`src/rtl/mem_arbiter.sv`:
```
`default_nettype none
// ============================================================================
// Module   : mem_arbiter
// Purpose  : Serializes I-cache fills and D-cache fills/write-backs onto one
//            fixed-latency main-memory port. Define ARB_RR_EN to replace the
//            fixed D-first tie-break with a round-robin tie-break.
// Revision : 1.0 - initial release
// ============================================================================
module mem_arbiter #(
    parameter int LAT = 4,
    parameter int AW  = 14,
    parameter int LW  = 64
) (
    input  logic          clk,
    input  logic          rst,
    input  logic          i_req,
    input  logic [AW-1:0] i_addr,
    output logic          i_rdy,
    input  logic          d_req,
    input  logic          d_we,
    input  logic [AW-1:0] d_addr,
    input  logic [LW-1:0] d_wdata,
    output logic          d_rdy,
    output logic [LW-1:0] rd_line,
    output logic [AW-1:0] mem_addr,
    output logic          mem_re,
    output logic          mem_we,
    output logic [LW-1:0] mem_wdata,
    input  logic [LW-1:0] mem_rdata,
    output logic          busy
);

    typedef enum logic [1:0] {
        S_IDLE = 2'd0,
        S_BUSY = 2'd1,
        S_RESP = 2'd2
    } state_t;

    localparam logic [3:0] c_cnt_init = 4'(LAT - 1);

    state_t     r_state;
    logic [3:0] r_cnt;
    logic       r_gnt_d;
    logic       w_gnt_d;
    logic       w_gnt_any;

    assign w_gnt_any = i_req | d_req;

`ifdef ARB_RR_EN
    logic r_last_d;

    // On a tie the side that did not win last time takes the grant.
    assign w_gnt_d = d_req & (~i_req | ~r_last_d);

    always_ff @(posedge clk or posedge rst) begin
        if (rst) begin
            r_last_d <= 1'b0;
        end else if (r_state == S_IDLE && w_gnt_any) begin
            r_last_d <= w_gnt_d;
        end
    end
`else
    assign w_gnt_d = d_req;
`endif

    always_ff @(posedge clk or posedge rst) begin
        if (rst) begin
            r_state   <= S_IDLE;
            r_cnt     <= 4'd0;
            r_gnt_d   <= 1'b0;
            mem_addr  <= '0;
            mem_wdata <= '0;
            mem_re    <= 1'b0;
            mem_we    <= 1'b0;
            rd_line   <= '0;
            i_rdy     <= 1'b0;
            d_rdy     <= 1'b0;
            busy      <= 1'b0;
        end else begin
            case (r_state)
                S_IDLE: begin
                    if (w_gnt_any) begin
                        r_gnt_d  <= w_gnt_d;
                        mem_addr <= w_gnt_d ? d_addr : i_addr;
                        mem_re   <= ~(w_gnt_d & d_we);
                        mem_we   <= w_gnt_d & d_we;
                        if (w_gnt_d) begin
                            mem_wdata <= d_wdata;
                        end
                        r_cnt    <= c_cnt_init;
                        busy     <= 1'b1;
                        r_state  <= S_BUSY;
                    end
                end
                S_BUSY: begin
                    if (r_cnt == 4'd0) begin
                        // mem_rdata is valid only in the last cycle of the strobe.
                        if (mem_re) begin
                            rd_line <= mem_rdata;
                        end
                        mem_re  <= 1'b0;
                        mem_we  <= 1'b0;
                        i_rdy   <= ~r_gnt_d;
                        d_rdy   <= r_gnt_d;
                        r_state <= S_RESP;
                    end else begin
                        r_cnt <= r_cnt - 4'd1;
                    end
                end
                S_RESP: begin
                    i_rdy   <= 1'b0;
                    d_rdy   <= 1'b0;
                    busy    <= 1'b0;
                    r_state <= S_IDLE;
                end
                default: begin
                    r_state <= S_IDLE;
                end
            endcase
        end
    end

endmodule
`default_nettype wire
```
`config.mk`:
```
export PLATFORM = asap7
export DESIGN_NAME = mem_arbiter
export DESIGN_NICKNAME = d
export VERILOG_FILES = /design/src/rtl/mem_arbiter.sv
export SDC_FILE = /design/constraint.sdc
export NUM_CORES = 1
export LEC_CHECK = 0
export BUFFER_PORTS_ARGS = -buffer_cell BUFx2_ASAP7_75t_R
export CAP_MARGIN = 20
export CORE_ASPECT_RATIO = 0.5
export CORE_MARGIN = 1
export CORE_UTILIZATION = 37
export CORNER = BC
export CTS_BUF_LIST = BUFx8_ASAP7_75t_R
export CTS_CLUSTER_DIAMETER = 10
export DETAILED_ROUTE_END_ITERATION = 16
export PLACE_DENSITY = 0.75
export SLEW_MARGIN = 10
export SYNTH_ARGS = -nofsm -noshare
export SYNTH_HDL_FRONTEND = slang
export SYNTH_SLANG_ARGS = --single-unit
```
`constraint.sdc`:
```
# times in ps, capacitances in fF
create_clock -name clk -period 699 [get_ports clk]
set_input_delay 174.75 -clock clk [delete_from_list [all_inputs] [get_ports clk]]
set_output_delay 174.75 -clock clk [all_outputs]
set_load 5 [all_outputs]
```
==> results of run 1 <==
power groups by stage:
stage          sequential (µW)  combinational, µW  clock, µW
3_3_place_gp               698               1050          0
5_1_grt                    701               1100        265
6_report                   691               1060        249
4_1_cts                    692               1070        253
2_1_floorplan              694                823          0
3_5_place_dp               700               1060          0
cells in the mapped netlist, drive strengths merged:
cell,n
OAI21,2
BUF,40
TIEHI,1
AO21,69
NAND3,1
OA211,18
INV,169
OR5,1
OA21,132
OR2,1
NAND2,82
DFFASRHQN,154
AND2,6
AOI21,14
OR4,1
OR3,4
metrics by stage:
stage | total power (µW) | hold WS (ps) | cell area (µm²) | utilization [%] | cells
after floorplan | 1520 | 38.0 | 108 | - | 848
after global placement | 1750 | 39.5 | 130 | 47.8 | 1204
after detailed placement | 1760 | 39.6 | 130 | 48.0 | 1205
after CTS | 2010 | 39.8 | 134 | 49.4 | 1235
after global routing | 2070 | 40.4 | 134 | 49.4 | 1235
final | 2000 | 39.6 | 134 | 49.4 | 1235
registers in the layout (all words and copies together) (netlist names):
| name | flops |
|---|---|
| busy | 1 |
| d_rdy | 1 |
| mem_addr | 14 |
| r_gnt_d | 1 |
| rd_line | 64 |
| mem_re | 1 |
| i_rdy | 1 |
| mem_wdata | 64 |
| r_state | 2 |
| mem_we | 1 |
| r_cnt | 4 |
layer usage:
layer / GRT usage [%] / vias to the layer above / part of all wire (%)
M1: - / 2879 / -
M2: 15.2 / 4129 / 30
M3: 17.8 / 532 / 51
M4: 3.05 / 296 / 7.4
M5: 5.90 / 0 / 11
M6: 0 / 0 / 0
M7: 0 / - / 0
final cells by class:
class | count | area, µm²
clock buffers | 19 | 3.32
repair buffers | 311 | 23.1
well taps | 86 | 2.51
inverters | 169 | 7.42
clock inverters | 11 | 0.685
tie cells | 154 | 6.74
fillers | 1389 | 137
flip-flops and latches | 154 | 58.4
multi-input cells | 331 | 32.1
final timing paths:
path | start | to | cells past startpoint
worst max-delay path | d_req | mem_wdata[7] | 3
worst min-delay path | mem_addr[13] | mem_addr[13] | 1
worst max register to register | r_state[1] | mem_wdata[7] | 3
worst min register to register | mem_addr[13] | mem_addr[13] | 1
max in group asynchronous | rst | mem_wdata[24] | 4
min in group asynchronous | rst | rd_line[21] | 2
critical path: stages:
cell	delay (ps)
BUFx2	44
NAND2x2	122
OA21x2	35
cell families after synthesis:
| family | count (synthesis) | synth area share [%] |
|---|---|---|
| other | 1 | 0.0431 |
| DFF | 154 | 57.6 |
| and+or+nand+nor | 96 | 8.40 |
| AOI/OAI and AO/OA | 235 | 23.2 |
| buffers and inverters | 209 | 10.8 |
==> flow_summary.toml, run 1 <==
[outcome]
status = "completed"

[sta]
grt_setup_unrepaired = "false"
fin_crit_ps = 386
fmax_ghz = 2.59
period_share_pct = 55.2
tns_ps = 0
final_critical_path_setup_slack_ps = 313
worst_pin_slew_ps = 232
hold_viol_final = 0
relSlewSlack_pct = 27.4
skew_ps = 3.62
finalSetupViolations = 0
drv_slew = 0

[cells_and_area]
drive_above_1_share_pct = 43.4
syn2layout_area_growth_pct = 32.4
final_common_cell = "BUFx2"
final_cell_mix = "307 x BUFx2, 170 x INVx1, 154 x DFFASRHQNx1, 154 x TIEHIx1, 132 x OA21x2"
diodes = 0
fin_nets = 1299

[setup_path]
cp.required_ps = 731
path_class = "in2reg"
crit_arrival_ps = 418
startpoint_type = "input pin"
rrSetupSlack_ps = 360
end_kind = "register"
worst-path-max-fanout = 65

[floorplanning]
die-area_um2 = 348
io_pins = 308
num_rows = 43
die_w_um = 25.4
core_um2 = 271
die-height_um = 13.7
initial_core_util_pct = 37.3

[place]
dpl.hpwl_mm = 1.83
portBuffers = 307
post-place-ws_ps = 283
place_congestion = 0.568

[route]
drc_errors = 0
wl_per_cell_um = 1.96
vias = 7836
viasPerCell = 6.34
drtPass1Iterations = 3
wl_m4_um = 180
first_iter_violations = 193
m2Wirelength_um = 725
routed_wl_mm = 2.42
dr_wl_m3_mm = 1.24
ant_nets = 0

[power_and_ir_drop]
comb_power_share_pct = 53.1
max-vdd-ir-drop_mv = 5.28
power.switching_uw = 810
seq_power_share_pct = 34.5
p_sw_share_pct = 40.4
power_per_cell_area_nw_per_um2 = 14900
p_leak_uw = 0.0612
p_int_uw = 1190
clkPwrFrac_pct = 12.4

[yosys]
synth.distinct_cells = 19
synth.avg_cell_area_um2 = 0.146
yosysWarnings = 1
synthTopCellsByArea = "DFFASRHQNx1 58%, OA21x2 13%, INVx1 7.3%, NAND2x1 7.1%, AO21x1 6.0%"
syn_area_um2 = 101
ys_ff_latch = 154
synth_top_area_share_pct = 57.6
synth_area_leader_cell = "DFFASRHQNx1"
syn_inst = 695
ys_seq_area_share_pct = 57.6

[clock_network]
root_buffer = "BUFx8"
cts_buffers = 17
cts_tree = "built"
cts_max_level = 4
cts.sinks = 154
post_cts.repair.setup_buffers = 0
clkTransAtPathRegs_ps = 12
clock_path_buffers = 2
cts_resized = 0
clock_latency_ps = 48
cts_hold_buf = 0

[hold_path]
hp-class = "reg2reg"

[grt]
grt_max_degree = 129
first_global_vias = 7704
grt.overflow.total = 0
groute.usage.overall_pct = 8.51
grt_pass1_wl_mm = 3.79

[flow_run]
maxCapViolations = 0
No activity file was read; power rests on OpenSTA's default activity.
==> run 2: changes to the inputs <==
--- a/config.mk
+++ b/config.mk
@@ -14,7 +14,7 @@
 export CTS_BUF_LIST = BUFx8_ASAP7_75t_R
 export CTS_CLUSTER_DIAMETER = 10
 export DETAILED_ROUTE_END_ITERATION = 16
-export PLACE_DENSITY = 0.75
+export PLACE_DENSITY = 0.77
 export SLEW_MARGIN = 10
 export SYNTH_ARGS = -nofsm -noshare
 export SYNTH_HDL_FRONTEND = slang
==> constraint.sdc (replaced) <==
# times in ps, capacitances in fF
create_clock -name clk -period 320 [get_ports clk]
set_input_delay 80 -clock clk [delete_from_list [all_inputs] [get_ports clk]]
set_output_delay 80 -clock clk [all_outputs]
set_load 5 [all_outputs]
==> run 2 against run 1 <==
  * Design area up 0.70%
  * Critical path depth rose by 2
  * Final cell count is 0.73% higher
  * Largest power group unchanged
  * Die area did not move
  * Wire length up 0.29%
  * Core utilization increased by 0.34 points
  * Clock skew up 0.20 ps
==> flow_summary.toml, run 2 (same netlist as run 1, synthesis figures left out) <==
[setup_path]
path_class = "reg2reg"
cp.required_ps = 354
crit_arrival_ps = 279
r2r_end = "rd_line[50]"
rrSetupSlack_ps = 75
startpoint_type = "register"
reg2regPathDepth = 5
worst-path-max-fanout = 52
rr_startpoint = "r_cnt[0]"
end_kind = "register"
startpoint = "r_cnt[0]"
crit_path_end = "rd_line[50]"

[cells_and_area]
final_common_cell = "BUFx2"
largestRegisters = "mem_wdata: 64 flops, rd_line: 64 flops, mem_addr: 14 flops"
post-route-util_pct = 49.8
final_cell_mix = "307 x BUFx2, 169 x INVx1, 154 x DFFASRHQNx1, 154 x TIEHIx1, 132 x OA21x2"
drive_above_1_share_pct = 43.9
stdcell_area_um2 = 135
syn2layout_area_growth_pct = 33.3
diodes = 0
fin_nets = 1306

[route]
first_iter_violations = 212
routed_wl_mm = 2.43
wl_per_cell_um = 1.95
dr_wl_m3_mm = 1.21
drc_errors = 0
ant_nets = 0
m2Wirelength_um = 733
drtPass1Iterations = 4
vias = 7852
viasPerCell = 6.31
wl_m4_um = 198

[place]
place_congestion = 0.584
dpl.hpwl_mm = 1.89
post-place-ws_ps = 96.5
place_area_um2 = 131
portBuffers = 307

[hold_path]
hp-class = "reg2reg"

[power_and_ir_drop]
power.switching_uw = 1790
p_leak_uw = 0.0624
clkPwrFrac_pct = 13.1
p_sw_share_pct = 40.6
seq_power_share_pct = 34.3
power_per_cell_area_nw_per_um2 = 32700
comb_power_share_pct = 52.6
totalPowerFinal_uw = 4420
p_int_uw = 2630
max-vdd-ir-drop_mv = 12.3

[sta]
grt_setup_unrepaired = "false"
relSlewSlack_pct = 59.6
finalSetupViolations = 0
fmax_ghz = 4.08
final_critical_path_setup_slack_ps = 74.7
period_share_pct = 76.6
skew_ps = 3.82
worst_pin_slew_ps = 129
hold_viol_final = 0
fin_crit_ps = 245
drv_slew = 0
tns_ps = 0

[clock_network]
post_cts.repair.setup_buffers = 0
cts_hold_buf = 0
cts_resized = 0
root_buffer = "BUFx8"
clock_path_buffers = 2
cts.sinks = 154
cts_buffers = 17
cts_tree = "built"
clock_latency_ps = 48
cts_max_level = 4
clkTransAtPathRegs_ps = 13

[grt]
grt_pass1_wl_mm = 3.80
groute.usage.overall_pct = 8.53
grt.overflow.total = 0
first_global_vias = 7706
grt_max_degree = 92

[outcome]
status = "completed"

[floorplanning]
die-area_um2 = 348
die_w_um = 25.4
initial_core_util_pct = 37.3
num_rows = 43
core_um2 = 271
die-height_um = 13.7
io_pins = 308

[flow_run]
maxCapViolations = 0
[run 2: critical path: stages, from the launching register on]
cell         delay (ps)
DFFASRHQNx1          53
NAND3x1              17
OR5x2                61
BUFx6f               28
NAND2x1              22
OA21x2               18
[run 2: cell type report]
type	count	area [µm²]
clock buffer	20	3.50
clock inverter	12	0.889
fill	1369	136
inverter	169	7.42
multi-input combinational	331	32.0
sequential	154	58.4
tap	86	2.51
tie	154	6.74
timing repair buffer	318	23.7
[run 2: metrics by stage]
| step | instances | hold WS [ps] |
|---|---|---|
| 6_report | 1244 | 39.2 |
| 3_5_place_dp | 1212 | 39.4 |
| 5_1_grt | 1244 | 39.9 |
| 2_1_floorplan | 848 | 38.0 |
| 3_3_place_gp | 1212 | 39.1 |
| 4_1_cts | 1244 | 39.6 |
[run 2: routing by layer]
metal | vias to the layer above | GRT usage (%)
M1 | 2895 | -
M2 | 4111 | 15.5
M3 | 541 | 17.6
M4 | 303 | 2.90
M5 | 2 | 6.01
M6 | 0 | 0
M7 | - | 0
[run 2: how the worst min path moves through the flow]
stage | cells after the start | from | to | slack (ps)
after floorplan | 1 | mem_addr[0] | mem_addr[0] | 38
after global placement | 1 | mem_addr[2] | mem_addr[2] | 39
after detailed placement | 1 | mem_addr[8] | mem_addr[8] | 39
after CTS | 1 | mem_addr[8] | mem_addr[8] | 40
after global routing | 2 | d_wdata[53] | mem_wdata[53] | 40
final | 1 | mem_addr[7] | mem_addr[7] | 39
[run 2: power by group through the flow]
stage	clock, µW	sequential (µW)	combinational, µW
finish	579	1520	2320
CTS	588	1520	2330
detailed placement	0	1530	2330
global route	613	1540	2410
global placement	0	1530	2300
floorplan	0	1510	1800
==> run 3: changes to the inputs <==
--- a/config.mk
+++ b/config.mk
@@ -5,6 +5,7 @@
 export SDC_FILE = /design/constraint.sdc
 export NUM_CORES = 1
 export LEC_CHECK = 0
+export ABC_AREA = 1
 export BUFFER_PORTS_ARGS = -buffer_cell BUFx2_ASAP7_75t_R
 export CAP_MARGIN = 20
 export CORE_ASPECT_RATIO = 0.5
@@ -14,7 +15,7 @@
 export CTS_BUF_LIST = BUFx8_ASAP7_75t_R
 export CTS_CLUSTER_DIAMETER = 10
 export DETAILED_ROUTE_END_ITERATION = 16
-export PLACE_DENSITY = 0.77
+export PLACE_DENSITY = 0.76
 export SLEW_MARGIN = 10
 export SYNTH_ARGS = -nofsm -noshare
 export SYNTH_HDL_FRONTEND = slang
==> constraint.sdc (replaced) <==
# times in ps, capacitances in fF
create_clock -name clk -period 210 [get_ports clk]
set_input_delay 52.5 -clock clk [delete_from_list [all_inputs] [get_ports clk]]
set_output_delay 52.5 -clock clk [all_outputs]
set_load 5 [all_outputs]
==> run 3 against run 2 <==
  * Critical endpoint is now rd_line[46]
  * Worst setup slack worse by 66 ps
  * Non-clock buffer count increased by 13
  * Clock power up 53%
  * Sequential share of layout area fell by 3.9 points
  * Via count rose by 7.2%
  * Combinational power rose by 70%
  * Synthesized cell count is 12% higher
  * Final cell count rose by 7.3%
  * Hold slack worse by 28 ps
==> flow_summary.toml, run 3 <==
[route]
first_iter_violations = 252
ant_nets = 0
drtPass1Iterations = 4
viasPerCell = 6.31
wl_per_cell_um = 2.04
drc_errors = 0
routed_wl_mm = 2.73
vias = 8418

[sta]
worst_pin_slew_ps = 94.5
skew_ps = 2.79
period_share_pct = 95.7
drv_slew = 0
finalSetupViolations = 0
tns_ps = 0
relSlewSlack_pct = 70.5
fin_crit_ps = 201
grt_setup_unrepaired = "false"
fmax_ghz = 4.98
hold_viol_final = 0

[clock_network]
cts_buffers = 17
root_buffer = "BUFx8"
cts_max_level = 4
clock_path_buffers = 2
cts_resized = 0
cts_hold_buf = 0
post_cts.repair.setup_buffers = 0
clkTransAtPathRegs_ps = 14
cts_tree = "built"
clock_latency_ps = 47
cts.sinks = 154

[grt]
grt_pass1_wl_mm = 4.31
grt.overflow.total = 0
groute.usage.overall_pct = 8.68
grt_max_degree = 66
first_global_vias = 8515

[outcome]
status = "completed"

[yosys]
ys_ff_latch = 154
synthFlopType = "DFFASRHQNx1"
yosysWarnings = 1
synthTopCellsByArea = "DFFASRHQNx1 51%, NAND3x1 9.3%, AO21x1 7.3%, OAI21x1 7.1%, NOR2x1 6.5%"
syn_inst = 779
yosysMostFrequentCell = "INVx1"
ys_seq_area_share_pct = 51.2
syn_area_um2 = 114
synth_top_area_share_pct = 51.2
async_flop_share_pct = 100
synthTopCellsByCount = "156 x INVx1, 154 x DFFASRHQNx1, 95 x AO21x1"
synth.distinct_cells = 21
synth.avg_cell_area_um2 = 0.146
synth_area_leader_cell = "DFFASRHQNx1"

[place]
place_area_um2 = 144
portBuffers = 307
dpl.hpwl_mm = 2.14
place_congestion = 0.581

[floorplanning]
io_pins = 308
num_rows = 45
die_w_um = 26.8
die-height_um = 14.4
initial_core_util_pct = 37.9
core_um2 = 301
die-area_um2 = 387

[cells_and_area]
largestRegisters = "mem_wdata: 64 flops, rd_line: 64 flops, mem_addr: 14 flops"
fin_nets = 1393
drive_above_1_share_pct = 31.0
diodes = 0
n_fill_cell = 1487
stdcell_area_um2 = 149
final_common_cell = "BUFx2"
syn2layout_area_growth_pct = 30.3
final_cell_mix = "307 x BUFx2, 156 x INVx1, 154 x DFFASRHQNx1, 154 x TIEHIx1, 95 x AO21x1"

[hold_path]
hp-class = "in2async"

[power_and_ir_drop]
power.switching_uw = 3320
power_per_cell_area_nw_per_um2 = 47500
p_leak_uw = 0.0673
clkPwrFrac_pct = 12.5
max-vdd-ir-drop_mv = 10.4
p_int_uw = 3740
seq_power_share_pct = 31.6
comb_power_share_pct = 55.9
p_sw_share_pct = 47.0

[setup_path]
cp.required_ps = 243
critical_path.cell_chain = "NAND2x1, NOR2x1, NAND2x2, BUFx6f, OAI21x1, NAND2x1"
r2r_end = "rd_line[46]"
worst-path-max-fanout = 31
cpMostUsedCell = "NAND2x1"
end_kind = "register"
rrSetupSlack_ps = 9
startpoint_type = "register"
cp_slowest_cell = "DFFASRHQNx1"
reg2regPathDepth = 6
path_class = "reg2reg"
cpPeakStageDelay_ps = 54
cp.buffers_inverters = 1
cp_top_family = "simple AND/OR/NAND/NOR gates"
rr_startpoint = "r_cnt[2]"
crit_arrival_ps = 234

[flow_run]
maxCapViolations = 0
-- run 3: how the worst max path moves through the flow --
stage,startpoint,endpoint,depth (start not counted)
after global routing,r_cnt[2],rd_line[60],6
after detailed placement,r_cnt[2],rd_line[1],6
after global placement,r_cnt[2],rd_line[57],6
after floorplan,rst,busy,1
after CTS,mem_re,mem_re,2
final,r_cnt[2],rd_line[46],6
-- run 3: cells by family (layout without fill, tap and decap cells) --
group / after synthesis / count (layout) / synth area share, %
AO/OA/AOI/OAI: 169 / 169 / 14.8
buffers and inverters: 207 / 520 / 10.5
flip-flops: 154 / 154 / 51.2
other: 1 / 154 / 0.0384
AND/OR/NAND/NOR: 248 / 248 / 23.5
-- run 3: area by class of cell --
cell class                 count  area [µm²]  area share (%)
sequential                   154        58.4            39.3
multi-input combinational    417        43.9            29.5
timing repair buffer         331        25.6            17.3
inverter                     157        6.94            4.67
tie                          154        6.74            4.53
clock buffer                  20        3.50            2.35
tap                           90        2.62            1.77
clock inverter                12       0.889           0.599
-- run 3: metrics by stage --
step / hold WS (ps) / cells / power, µW / utilization (%) / setup WS (ps)
6_report: 11.6 / 1335 / 7060 / 49.3 / 9.05
3_3_place_gp: 38.2 / 1303 / 6170 / 47.9 / 23.5
4_1_cts: 11.4 / 1335 / 7100 / 49.3 / 13.9
2_1_floorplan: 36.9 / 932 / 5320 / - / 18.2
3_5_place_dp: 40.7 / 1303 / 6220 / 47.9 / 20.0
5_1_grt: 11.0 / 1335 / 7300 / 49.3 / 8.68
-- run 3: power groups by stage --
stage | clock [µW] | combinational (µW) | sequential [µW]
after detailed placement | 0 | 3960 | 2260
after CTS | 894 | 3970 | 2230
after global placement | 0 | 3930 | 2240
after global routing | 928 | 4110 | 2260
final | 883 | 3950 | 2230
after floorplan | 0 | 3100 | 2210
-- run 3: worst reg2reg max path: stages, from the launching register on --
cell and delay [ps]:
DFFASRHQNx1 54, NAND2x1 29, NOR2x1 18, NAND2x2 13, BUFx6f 22, OAI21x1 37, NAND2x1 13
-- run 3: metal layers --
| layer | global-route usage (%) | wire (µm) |
|---|---|---|
| M2 | 16.1 | 822 |
| M5 | 5.35 | 299 |
| M3 | 18.6 | 1410 |
| M6 | 0 | 0 |
| M4 | 2.41 | 193 |
| M7 | 0 | 0 |
